===== config.mk =====
export PLATFORM = asap7
export DESIGN_NAME = gbuf_read_arbiter_flat
export DESIGN_NICKNAME = d
export VERILOG_FILES = /design/src/rtl/pe_array_pkg.sv /design/src/rtl/gbuf_read_arbiter_if.sv /design/src/rtl/gbuf_read_arbiter_picker.sv /design/src/rtl/gbuf_read_arbiter.sv /design/src/flat_wrapper.sv
export SDC_FILE = /design/constraint.sdc
export NUM_CORES = 1
export LEC_CHECK = 0
export BUFFER_PORTS_ARGS = -buffer_cell BUFx4_ASAP7_75t_R
export CORE_MARGIN = 1.5
export CORE_UTILIZATION = 52
export CORNER = BC
export DETAILED_ROUTE_END_ITERATION = 12
export PLACE_DENSITY = 0.85
export SKIP_CTS_REPAIR_TIMING = 1
export SYNTH_ARGS = -nofsm -noshare
export SYNTH_HDL_FRONTEND = slang
export SYNTH_HIERARCHICAL = 1
export SYNTH_MINIMUM_KEEP_SIZE = 0
export SYNTH_SLANG_ARGS = --single-unit

===== constraint.sdc =====
# times in ps, capacitances in fF
create_clock -name clk -period 550 [get_ports clk]
set_input_delay 27.5 -clock clk [delete_from_list [all_inputs] [get_ports clk]]
set_output_delay 27.5 -clock clk [all_outputs]
set_load 3 [all_outputs]

===== src/rtl/pe_array_pkg.sv =====
// pe_array_pkg: shared arbiter state, read latency and slice helper for the PE-array read path
package pe_array_pkg;
  typedef enum logic [1:0] {IDLE, ISSUE, DRAIN} arb_state_e;
  localparam int GBUF_RD_LATENCY = 1;
  function automatic int slice_lo(input int idx, input int width);
    return idx * width;
  endfunction
endpackage


===== src/rtl/gbuf_read_arbiter_if.sv =====
// gbuf_read_arbiter_if: PE request/response and global-buffer read signals of the arbiter
interface gbuf_read_arbiter_if #(
  parameter int N = 3,
  parameter int GLOBAL_BUFFER_ADDR_WIDTH = 10,
  parameter int DATA_WIDTH = 16,
  parameter int LEN_WIDTH = 6
);
  logic [N-1:0] req;
  logic [N*GLOBAL_BUFFER_ADDR_WIDTH-1:0] req_addr;
  logic [N*LEN_WIDTH-1:0] req_len;
  logic [N-1:0] gnt;
  logic gbuf_rd_en;
  logic [GLOBAL_BUFFER_ADDR_WIDTH-1:0] gbuf_addr;
  logic [DATA_WIDTH-1:0] gbuf_rdata;
  logic [DATA_WIDTH-1:0] pe_data;
  logic [N-1:0] pe_valid;
  logic [N-1:0] pe_done;
  logic busy;
  modport master (
    input req, req_addr, req_len, gbuf_rdata,
    output gnt, gbuf_rd_en, gbuf_addr, pe_data, pe_valid, pe_done, busy
  );
  modport slave (
    output req, req_addr, req_len, gbuf_rdata,
    input gnt, gbuf_rd_en, gbuf_addr, pe_data, pe_valid, pe_done, busy
  );
endinterface


===== src/rtl/gbuf_read_arbiter_picker.sv =====
// rr_priority_picker: one-hot winner, searching requests upward from index ptr_i with wrap
module rr_priority_picker #(
  parameter int N = 3,
  parameter int PW = (N > 1) ? $clog2(N) : 1
) (
  input  logic [N-1:0]  req_i,
  input  logic [PW-1:0] ptr_i,
  output logic [N-1:0]  win_o
);
  logic [N-1:0] rot, rot_win;
  // rotate so ptr_i sits at bit 0, isolate the lowest set bit, rotate back
  assign rot = N'({req_i, req_i} >> ptr_i);
  assign rot_win = rot & -rot;
  assign win_o = N'(({rot_win, rot_win} << ptr_i) >> N);
endmodule


===== src/rtl/gbuf_read_arbiter.sv =====
// gbuf_read_arbiter: grants the global-buffer read port to one PE per burst and steers data back.
// Define GBUF_ARB_FIXED_PRI_EN for fixed lowest-index priority instead of round-robin.
module gbuf_read_arbiter
  import pe_array_pkg::*;
#(
  parameter int N = 3,
  parameter int GLOBAL_BUFFER_ADDR_WIDTH = 10,
  parameter int DATA_WIDTH = 16,
  parameter int LEN_WIDTH = 6
) (
  input logic clk,
  input logic rst,
  gbuf_read_arbiter_if.master bus
);
  localparam int AW = GLOBAL_BUFFER_ADDR_WIDTH;
  localparam int PW = (N > 1) ? $clog2(N) : 1;
  localparam int VW = GBUF_RD_LATENCY * N;
  arb_state_e state_q, state_d;
  logic [N-1:0] gnt_q, gnt_d, win;
  logic [VW-1:0] vld_q;
  logic [AW-1:0] addr_q, addr_d, base_w;
  logic [LEN_WIDTH-1:0] cnt_q, cnt_d, len_w;
  logic [PW-1:0] ptr_q;
  logic rd_en, go;
  rr_priority_picker #(.N(N), .PW(PW)) u_picker (.req_i(bus.req), .ptr_i(ptr_q), .win_o(win));
`ifdef GBUF_ARB_FIXED_PRI_EN
  assign ptr_q = '0;
`else
  logic [PW-1:0] ptr_d;
  // search for the next round starts just past the latest winner
  always_comb begin
    ptr_d = ptr_q;
    for (int i = 0; i < N; i++) if (go && win[i]) ptr_d = PW'((i + 1) % N);
  end
  always_ff @(posedge clk) ptr_q <= rst ? '0 : ptr_d;
`endif
  always_comb begin
    base_w = '0;
    len_w = '0;
    for (int i = 0; i < N; i++) begin
      base_w |= win[i] ? bus.req_addr[slice_lo(i, AW) +: AW] : '0;
      len_w |= win[i] ? bus.req_len[slice_lo(i, LEN_WIDTH) +: LEN_WIDTH] : '0;
    end
  end
  always_ff @(posedge clk) begin
    state_q <= rst ? IDLE : state_d;
    gnt_q <= rst ? '0 : gnt_d;
    addr_q <= rst ? '0 : addr_d;
    cnt_q <= rst ? '0 : cnt_d;
    vld_q <= rst ? '0 : VW'({vld_q, (rd_en ? gnt_q : N'(0))});
  end
  always_comb begin
    go = state_q == IDLE && |bus.req;
    state_d = (state_q == IDLE) ? (go ? ((len_w == '0) ? DRAIN : ISSUE) : IDLE)
            : (state_q == ISSUE) ? ((cnt_q == LEN_WIDTH'(1)) ? DRAIN : ISSUE) : IDLE;
    gnt_d = go ? win : (state_q == DRAIN) ? '0 : gnt_q;
    addr_d = go ? base_w : rd_en ? addr_q + AW'(1) : addr_q;
    cnt_d = go ? len_w : rd_en ? cnt_q - LEN_WIDTH'(1) : cnt_q;
  end
  always_comb begin
    rd_en = state_q == ISSUE;
    bus.gbuf_rd_en = rd_en;
    bus.gbuf_addr = rd_en ? addr_q : '0;
    bus.gnt = gnt_q;
    bus.pe_done = (state_q == DRAIN) ? gnt_q : '0;
    bus.busy = state_q != IDLE;
    bus.pe_valid = vld_q[VW-1 -: N];
    bus.pe_data = DATA_WIDTH'(bus.gbuf_rdata);
  end
endmodule


===== src/flat_wrapper.sv =====
// flat-port wrapper written by rule: the top's interface ports become plain ports
module gbuf_read_arbiter_flat import pe_array_pkg::*;
#(
  parameter int N = 3,
  parameter int GLOBAL_BUFFER_ADDR_WIDTH = 10,
  parameter int DATA_WIDTH = 16,
  parameter int LEN_WIDTH = 6
)
  (clk, rst, bus_req, bus_req_addr, bus_req_len, bus_gbuf_rdata, bus_gnt, bus_gbuf_rd_en, bus_gbuf_addr, bus_pe_data, bus_pe_valid, bus_pe_done, bus_busy);
  gbuf_read_arbiter_if #(.N(N), .GLOBAL_BUFFER_ADDR_WIDTH(GLOBAL_BUFFER_ADDR_WIDTH), .DATA_WIDTH(DATA_WIDTH), .LEN_WIDTH(LEN_WIDTH)) bus_i ();
  input logic clk;
  input logic rst;
  input wire logic [$bits(bus_i.req)-1:0] bus_req;
  input wire logic [$bits(bus_i.req_addr)-1:0] bus_req_addr;
  input wire logic [$bits(bus_i.req_len)-1:0] bus_req_len;
  input wire logic [$bits(bus_i.gbuf_rdata)-1:0] bus_gbuf_rdata;
  output wire logic [$bits(bus_i.gnt)-1:0] bus_gnt;
  output wire logic [$bits(bus_i.gbuf_rd_en)-1:0] bus_gbuf_rd_en;
  output wire logic [$bits(bus_i.gbuf_addr)-1:0] bus_gbuf_addr;
  output wire logic [$bits(bus_i.pe_data)-1:0] bus_pe_data;
  output wire logic [$bits(bus_i.pe_valid)-1:0] bus_pe_valid;
  output wire logic [$bits(bus_i.pe_done)-1:0] bus_pe_done;
  output wire logic [$bits(bus_i.busy)-1:0] bus_busy;
  assign bus_i.req = bus_req;
  assign bus_i.req_addr = bus_req_addr;
  assign bus_i.req_len = bus_req_len;
  assign bus_i.gbuf_rdata = bus_gbuf_rdata;
  assign bus_gnt = bus_i.gnt;
  assign bus_gbuf_rd_en = bus_i.gbuf_rd_en;
  assign bus_gbuf_addr = bus_i.gbuf_addr;
  assign bus_pe_data = bus_i.pe_data;
  assign bus_pe_valid = bus_i.pe_valid;
  assign bus_pe_done = bus_i.pe_done;
  assign bus_busy = bus_i.busy;
  gbuf_read_arbiter #(.N(N), .GLOBAL_BUFFER_ADDR_WIDTH(GLOBAL_BUFFER_ADDR_WIDTH), .DATA_WIDTH(DATA_WIDTH), .LEN_WIDTH(LEN_WIDTH)) u_core (.clk(clk), .rst(rst), .bus(bus_i));
endmodule

Word-level counts from Yosys, hierarchy flattened. Cells that the tools add are included.

Word-level logic and storage cells: 56. Output and inout bits: 37. Input port bits: 69. Bits in registers: 26.

Bitwise gates (word level): 6. Shift-type cells: 2. Reduce and logical (&&, ||, !) cells: 14. Equal/unequal tests: 3. Add/subtract/negate cells: 3. Mux-type cells: 21.

Operators with widths (number): 10-bit two-way mux (6); 6-bit two-way mux (5); 10-bit bitwise OR (2); 2-bit two-way mux (7); 6-bit bitwise OR (2); 10-bit by 1-bit adder with 10-bit output (second input constant) (1); 3-bit two-way mux (3); 2-bit nonzero test (4); 6-bit by 1-bit == test with 1-bit output (second input constant) (1); 6-bit logical NOT (1); 3-bit OR reduction (2); 6-bit by 2-bit left shift with 6-bit output (1); 6-bit by 2-bit right shift with 3-bit output (1); 6-bit by 1-bit subtractor with 6-bit output (second input constant) (1); 1-bit logical AND (4); 2-bit OR reduction (2); 3-bit bitwise AND (1); 3-bit negator (1); 2-bit by 1-bit == test with 1-bit output (second input constant) (1); 2-bit == test (second input constant) (1); 2-bit logical NOT (1); 1-bit NOT (1).

Logic depth before layout (Yosys ltp).
Depth in word-level cells: 11. Depth in mapped cells: 9. Depth with buffers taken out: 8.

Hierarchy. Netlist, hierarchy kept.

By module, submodules not included: gbuf_read_arbiter (area each 27.060 um^2, seq. area each 7.582 um^2, cells each 217, times used 1); rr_priority_picker (area each 1.050 um^2, seq. area each 0.000 um^2, cells each 11, times used 1).

Worst setup path before layout. OpenSTA, ideal clock, no wires.

Path type: register -> register. Start point: reg u_core.ptr_q[0]. End point: reg u_core.state_q[1]. Path slack: 325.3 ps. Stages on the path, launching flop included: 10. Period minus slack after synthesis: 224.7 ps. Path buffers: 1. Setup time: 13.9 ps. Arrival: 210.8 ps. Required time: 536.1 ps. Cells stage by stage: DFFHQNx1 INVx1 INVx3 OR3x1 OA211x2 BUFx6f AO222x2 OR4x1 OR3x1 AOI21x1.

Word-level cells in the longest chain between the ends: 11. Elaborated cells on any way between the ends: 13. Those cells by class: 1 x add/sub; 2 x shift; 6 x mux; 3 x bitwise; 1 x reduce/logical.

Ends and longest elaborated chain: from (decl) (RTL line gbuf_read_arbiter.sv:23) `logic [PW-1:0] ptr_q;`; from (signal assigned) (RTL line gbuf_read_arbiter.sv:35) `always_ff @(posedge clk) ptr_q <= rst ? '0 : ptr_d;`; 6-bit by 2-bit right shift with 3-bit output (RTL line gbuf_read_arbiter_picker.sv:12) `assign rot = N'({req_i, req_i} >> ptr_i);`; 3-bit negator (RTL line gbuf_read_arbiter_picker.sv:13) `assign rot_win = rot & -rot;`; 3-bit bitwise AND (RTL line gbuf_read_arbiter_picker.sv:13); 6-bit by 2-bit left shift with 6-bit output * (RTL line gbuf_read_arbiter_picker.sv:14) `assign win_o = N'(({rot_win, rot_win} << ptr_i) >> N);`; named net u_core.win[0] (RTL line gbuf_read_arbiter.sv:19) `logic [N-1:0] gnt_q, gnt_d, win;`; 6-bit two-way mux * (RTL line gbuf_read_arbiter.sv:42) `len_w |= win[i] ? bus.req_len[slice_lo(i, LEN_WIDTH) +: LEN_WIDTH] : '0;`; 6-bit bitwise OR * (2 in series) (RTL line gbuf_read_arbiter.sv:42); 6-bit logical NOT * (RTL line gbuf_read_arbiter.sv:54) `state_d = (state_q == IDLE) ? (go ? ((len_w == '0) ? DRAIN : ISSUE) : IDLE)`; 2-bit two-way mux * (3 in series) (RTL line gbuf_read_arbiter.sv:54); to (signal assigned) (RTL line gbuf_read_arbiter.sv:46) `state_q <= rst ? IDLE : state_d;`; to (decl) (RTL line gbuf_read_arbiter.sv:18) `arb_state_e state_q, state_d;`.

The timed path passes the listed nets; every way through them passes the cells marked *. A chain may end at the register's enable or synchronous reset.

Worst setup path after layout.
Start point: reg u_core.ptr_q[0]. End point: reg u_core.state_q[1].

Elaborated cells on any way between the ends: 13. Those cells by class: 1 x add/sub; 2 x shift; 6 x mux; 3 x bitwise; 1 x reduce/logical.

RTL lines (RTL line): 6-bit by 2-bit right shift with 3-bit output (gbuf_read_arbiter_picker.sv:12); 3-bit negator (gbuf_read_arbiter_picker.sv:13); 3-bit bitwise AND (gbuf_read_arbiter_picker.sv:13); 6-bit by 2-bit left shift with 6-bit output * (gbuf_read_arbiter_picker.sv:14); named net u_core.win[2] (gbuf_read_arbiter.sv:19); 6-bit two-way mux * (gbuf_read_arbiter.sv:42); 6-bit bitwise OR * (gbuf_read_arbiter.sv:42); 6-bit logical NOT * (gbuf_read_arbiter.sv:54); 2-bit two-way mux * (3 in series) (gbuf_read_arbiter.sv:54).

Marks and branches as above.

==> metrics.cfg <==
[clock_network]
clockBufferDepth = 2
cts.sinks = 26
worstSkewPairLatency_ps = 38
clk_pin_slew_ps = 34
cts_root_buffer = BUFx2
cts-buffers-inserted = 3
cts_tree = built
h-tree-depth = 1

[power_and_ir_drop]
leakage_uw = 0.0212
power_density_mw_per_mm2 = 7270
max-vdd-ir-drop_mv = 1.75

[timing]
tightest_slew_ps = 106
fmax_mhz = 3900
setup-tns-final_ps = 0
setup_violations = 0
drv_slew = 0
finalHoldWorstSlack_ps = 9.34
finalClockSkew_ps = 3.41
finalCriticalPeriod_ps = 256
finalHoldViolations = 0
setup_ws_ps = 294
fin_crit_sh = 0.466
maxSlewHeadroom = 0.670
rsz0062_at_grt = false

[synthesis]
syn-mean-instance-area_sq_um = 0.123
netlist_area_sq_um = 28.1
seq_area_frac_synth = 0.270
synthDistinctLibCells = 35
synth-seq-cells = 26
synth_top_area_frac = 0.270
syn_nets = 297
synthCells = 228
synth_warnings = 34
synth.top_cells.by_area = DFFHQNx1 (27%), AO222x2 (10%), BUFx2 (6.0%)
yosysTopAreaCell = DFFHQNx1

[cells_and_area]
final_nets = 343
area_growth_pct = 23.2
drive_gt1_frac = 0.480
final_common_cell = BUFx4
diodes = 0
postLayoutCoreUtil = 0.677
fill_cells = 292
most-common-layout-cells = BUFx4 (73), DFFHQNx1 (26), INVx1 (22)
register_area_sq_um = 7.58
multi_input_area_sq_um = 16.6
fin_cells = 325

[critical_path]
worst-path-buf-inv = 2
worst-setup-path-type = flop to flop
arrival_ps = 283
cp-end-kind = flop
crit_slowest_cell = AO32x1
max_stage_delay_ps = 55
reg2reg_slack_ps = 294
cp_top_family = compound AO/OA/AOI/OAI gates
cp_max_fo = 20
worstPathRequired_ps = 577
start_kind = flop
cp_cell_sequence = INVx1 -> INVx3 -> OAI21x1 -> AO32x1 -> AO222x2 -> OR4x1 -> OR3x1 -> AOI21x1

[place]
hpwl_microns = 555
dpl_worst_slack_ps = 302
port_buffers = 73
dpl.cell_count = 321
globalplace.congestion = 0.553

[global_route]
grt_pass1_vias = 2183
grt_pass1_wl_microns = 1080
grt_start_max_net_pins = 29
grt.total_usage = 0.0757
overflow = 0

[floorplanning]
die_area_sq_um = 107
dieHeight_microns = 10.4
initial_utilization = 0.549
ios = 106
core-area_sq_um = 51.2
num_rows = 26
die_x_microns = 10.4

[route]
drtIter0Drc = 59
drc = 0
vias = 2336
totalWireLength_microns = 675
vias_per_cell = 7.19
drtPass1Iterations = 4
ant_nets = 0
wl_per_cell_microns = 2.08

[status]
status = completed

[run]
maxCapViolCount = 0

[worst_hold_path]
hold_path_class = input pin to flop

==> final cells by class <==
class / count / area share
Clock buffer: 4 / 0.00968
Tap cell: 52 / 0.0438
Multi-Input combinational cell: 145 / 0.479
Timing Repair Buffer: 73 / 0.215
Sequential cell: 26 / 0.219
Inverter: 25 / 0.0333
==> path summary, 6_finish.rpt <==
check | end | start | depth (start not counted)
worst max register to register | u_core/state_q[1] | u_core/ptr_q[0] | 8
worst min register to register | u_core/bus.pe_valid[2] | u_core/bus.gnt[2] | 1
worst max-delay path | u_core/state_q[1] | u_core/ptr_q[0] | 8
worst min-delay path | u_core/addr_q[6] | rst | 2
==> routing by layer <==
metal  up-vias  wire, microns  GRT usage
M1         917              -          -
M2        1178            256      0.169
M3         193            272      0.129
M4          42            120     0.0503
M5           6             25     0.0245
M6           0              0    0.00118
M7           -              0          0
==> cells in the mapped netlist <==
master	n
AND4x1	4
OA31x2	2
XOR2x2	1
OA211x2	3
BUFx3	3
BUFx6f	5
XNOR2x1	1
AOI22x1	2
DFFHQNx1	26
INVx1	22
NAND2x2	2
OR3x2	1
BUFx2	23
XNOR2x2	1
AOI21x1	14
OA21x2	15
OR3x1	16
AO32x1	8
AO21x1	4
BUFx4f	1
NAND2x1	7
AND2x4	2
AND5x1	2
OAI21x1	2
INVx3	1
OAI22x1	2
NOR2x1	10
AOI211x1	4
INVx2	2
AO222x2	16
OR2x2	5
OR4x2	1
OR4x1	2
AND3x1	16
AND2x2	2
==> power by group <==
part	switching (uW)	internal [uW]
Combinational	55.1	61.7
Sequential	13.4	87.1
Clock	22.5	11.9
Total	91.0	161
==> kinds of logic (layout without fill, tap and decap cells) <==
| logic type | Yosys count | count (layout) | share of synthesized area |
|---|---|---|---|
| AO/OA/AOI/OAI | 72 | 72 | 0.340 |
| AND/OR/NAND/NOR | 70 | 70 | 0.233 |
| buffers and inverters | 57 | 102 | 0.140 |
| XOR/XNOR | 3 | 3 | 0.0176 |
| flip-flops | 26 | 26 | 0.270 |
==> through the flow <==
step | instance area [sq um] | total power, uW
5_1_grt | 34.6 | 259
2_1_floorplan | 28.1 | 203
6_report | 34.6 | 252
4_1_cts | 34.6 | 252
3_5_place_dp | 34.3 | 220
3_3_place_gp | 34.3 | 219
==> worst reg2reg max path: cells and delay by family (launching register included) <==
kind / cells / stage delay, ps
flip-flops: 1 / 45
AND/OR/NAND/NOR: 2 / 53
AO/OA/AOI/OAI: 4 / 122
buffers and inverters: 2 / 26
==> state kept, by name, summed over array words and instances, names as in the netlist <==
| signal | flops |
|---|---|
| u_core/ptr_q | 2 |
| u_core/state_q | 2 |
| u_core/cnt_q | 6 |
| u_core/addr_q | 10 |
| u_core/bus.pe_valid | 3 |
| u_core/bus.gnt | 3 |
(Power assumes the default switching activity.)
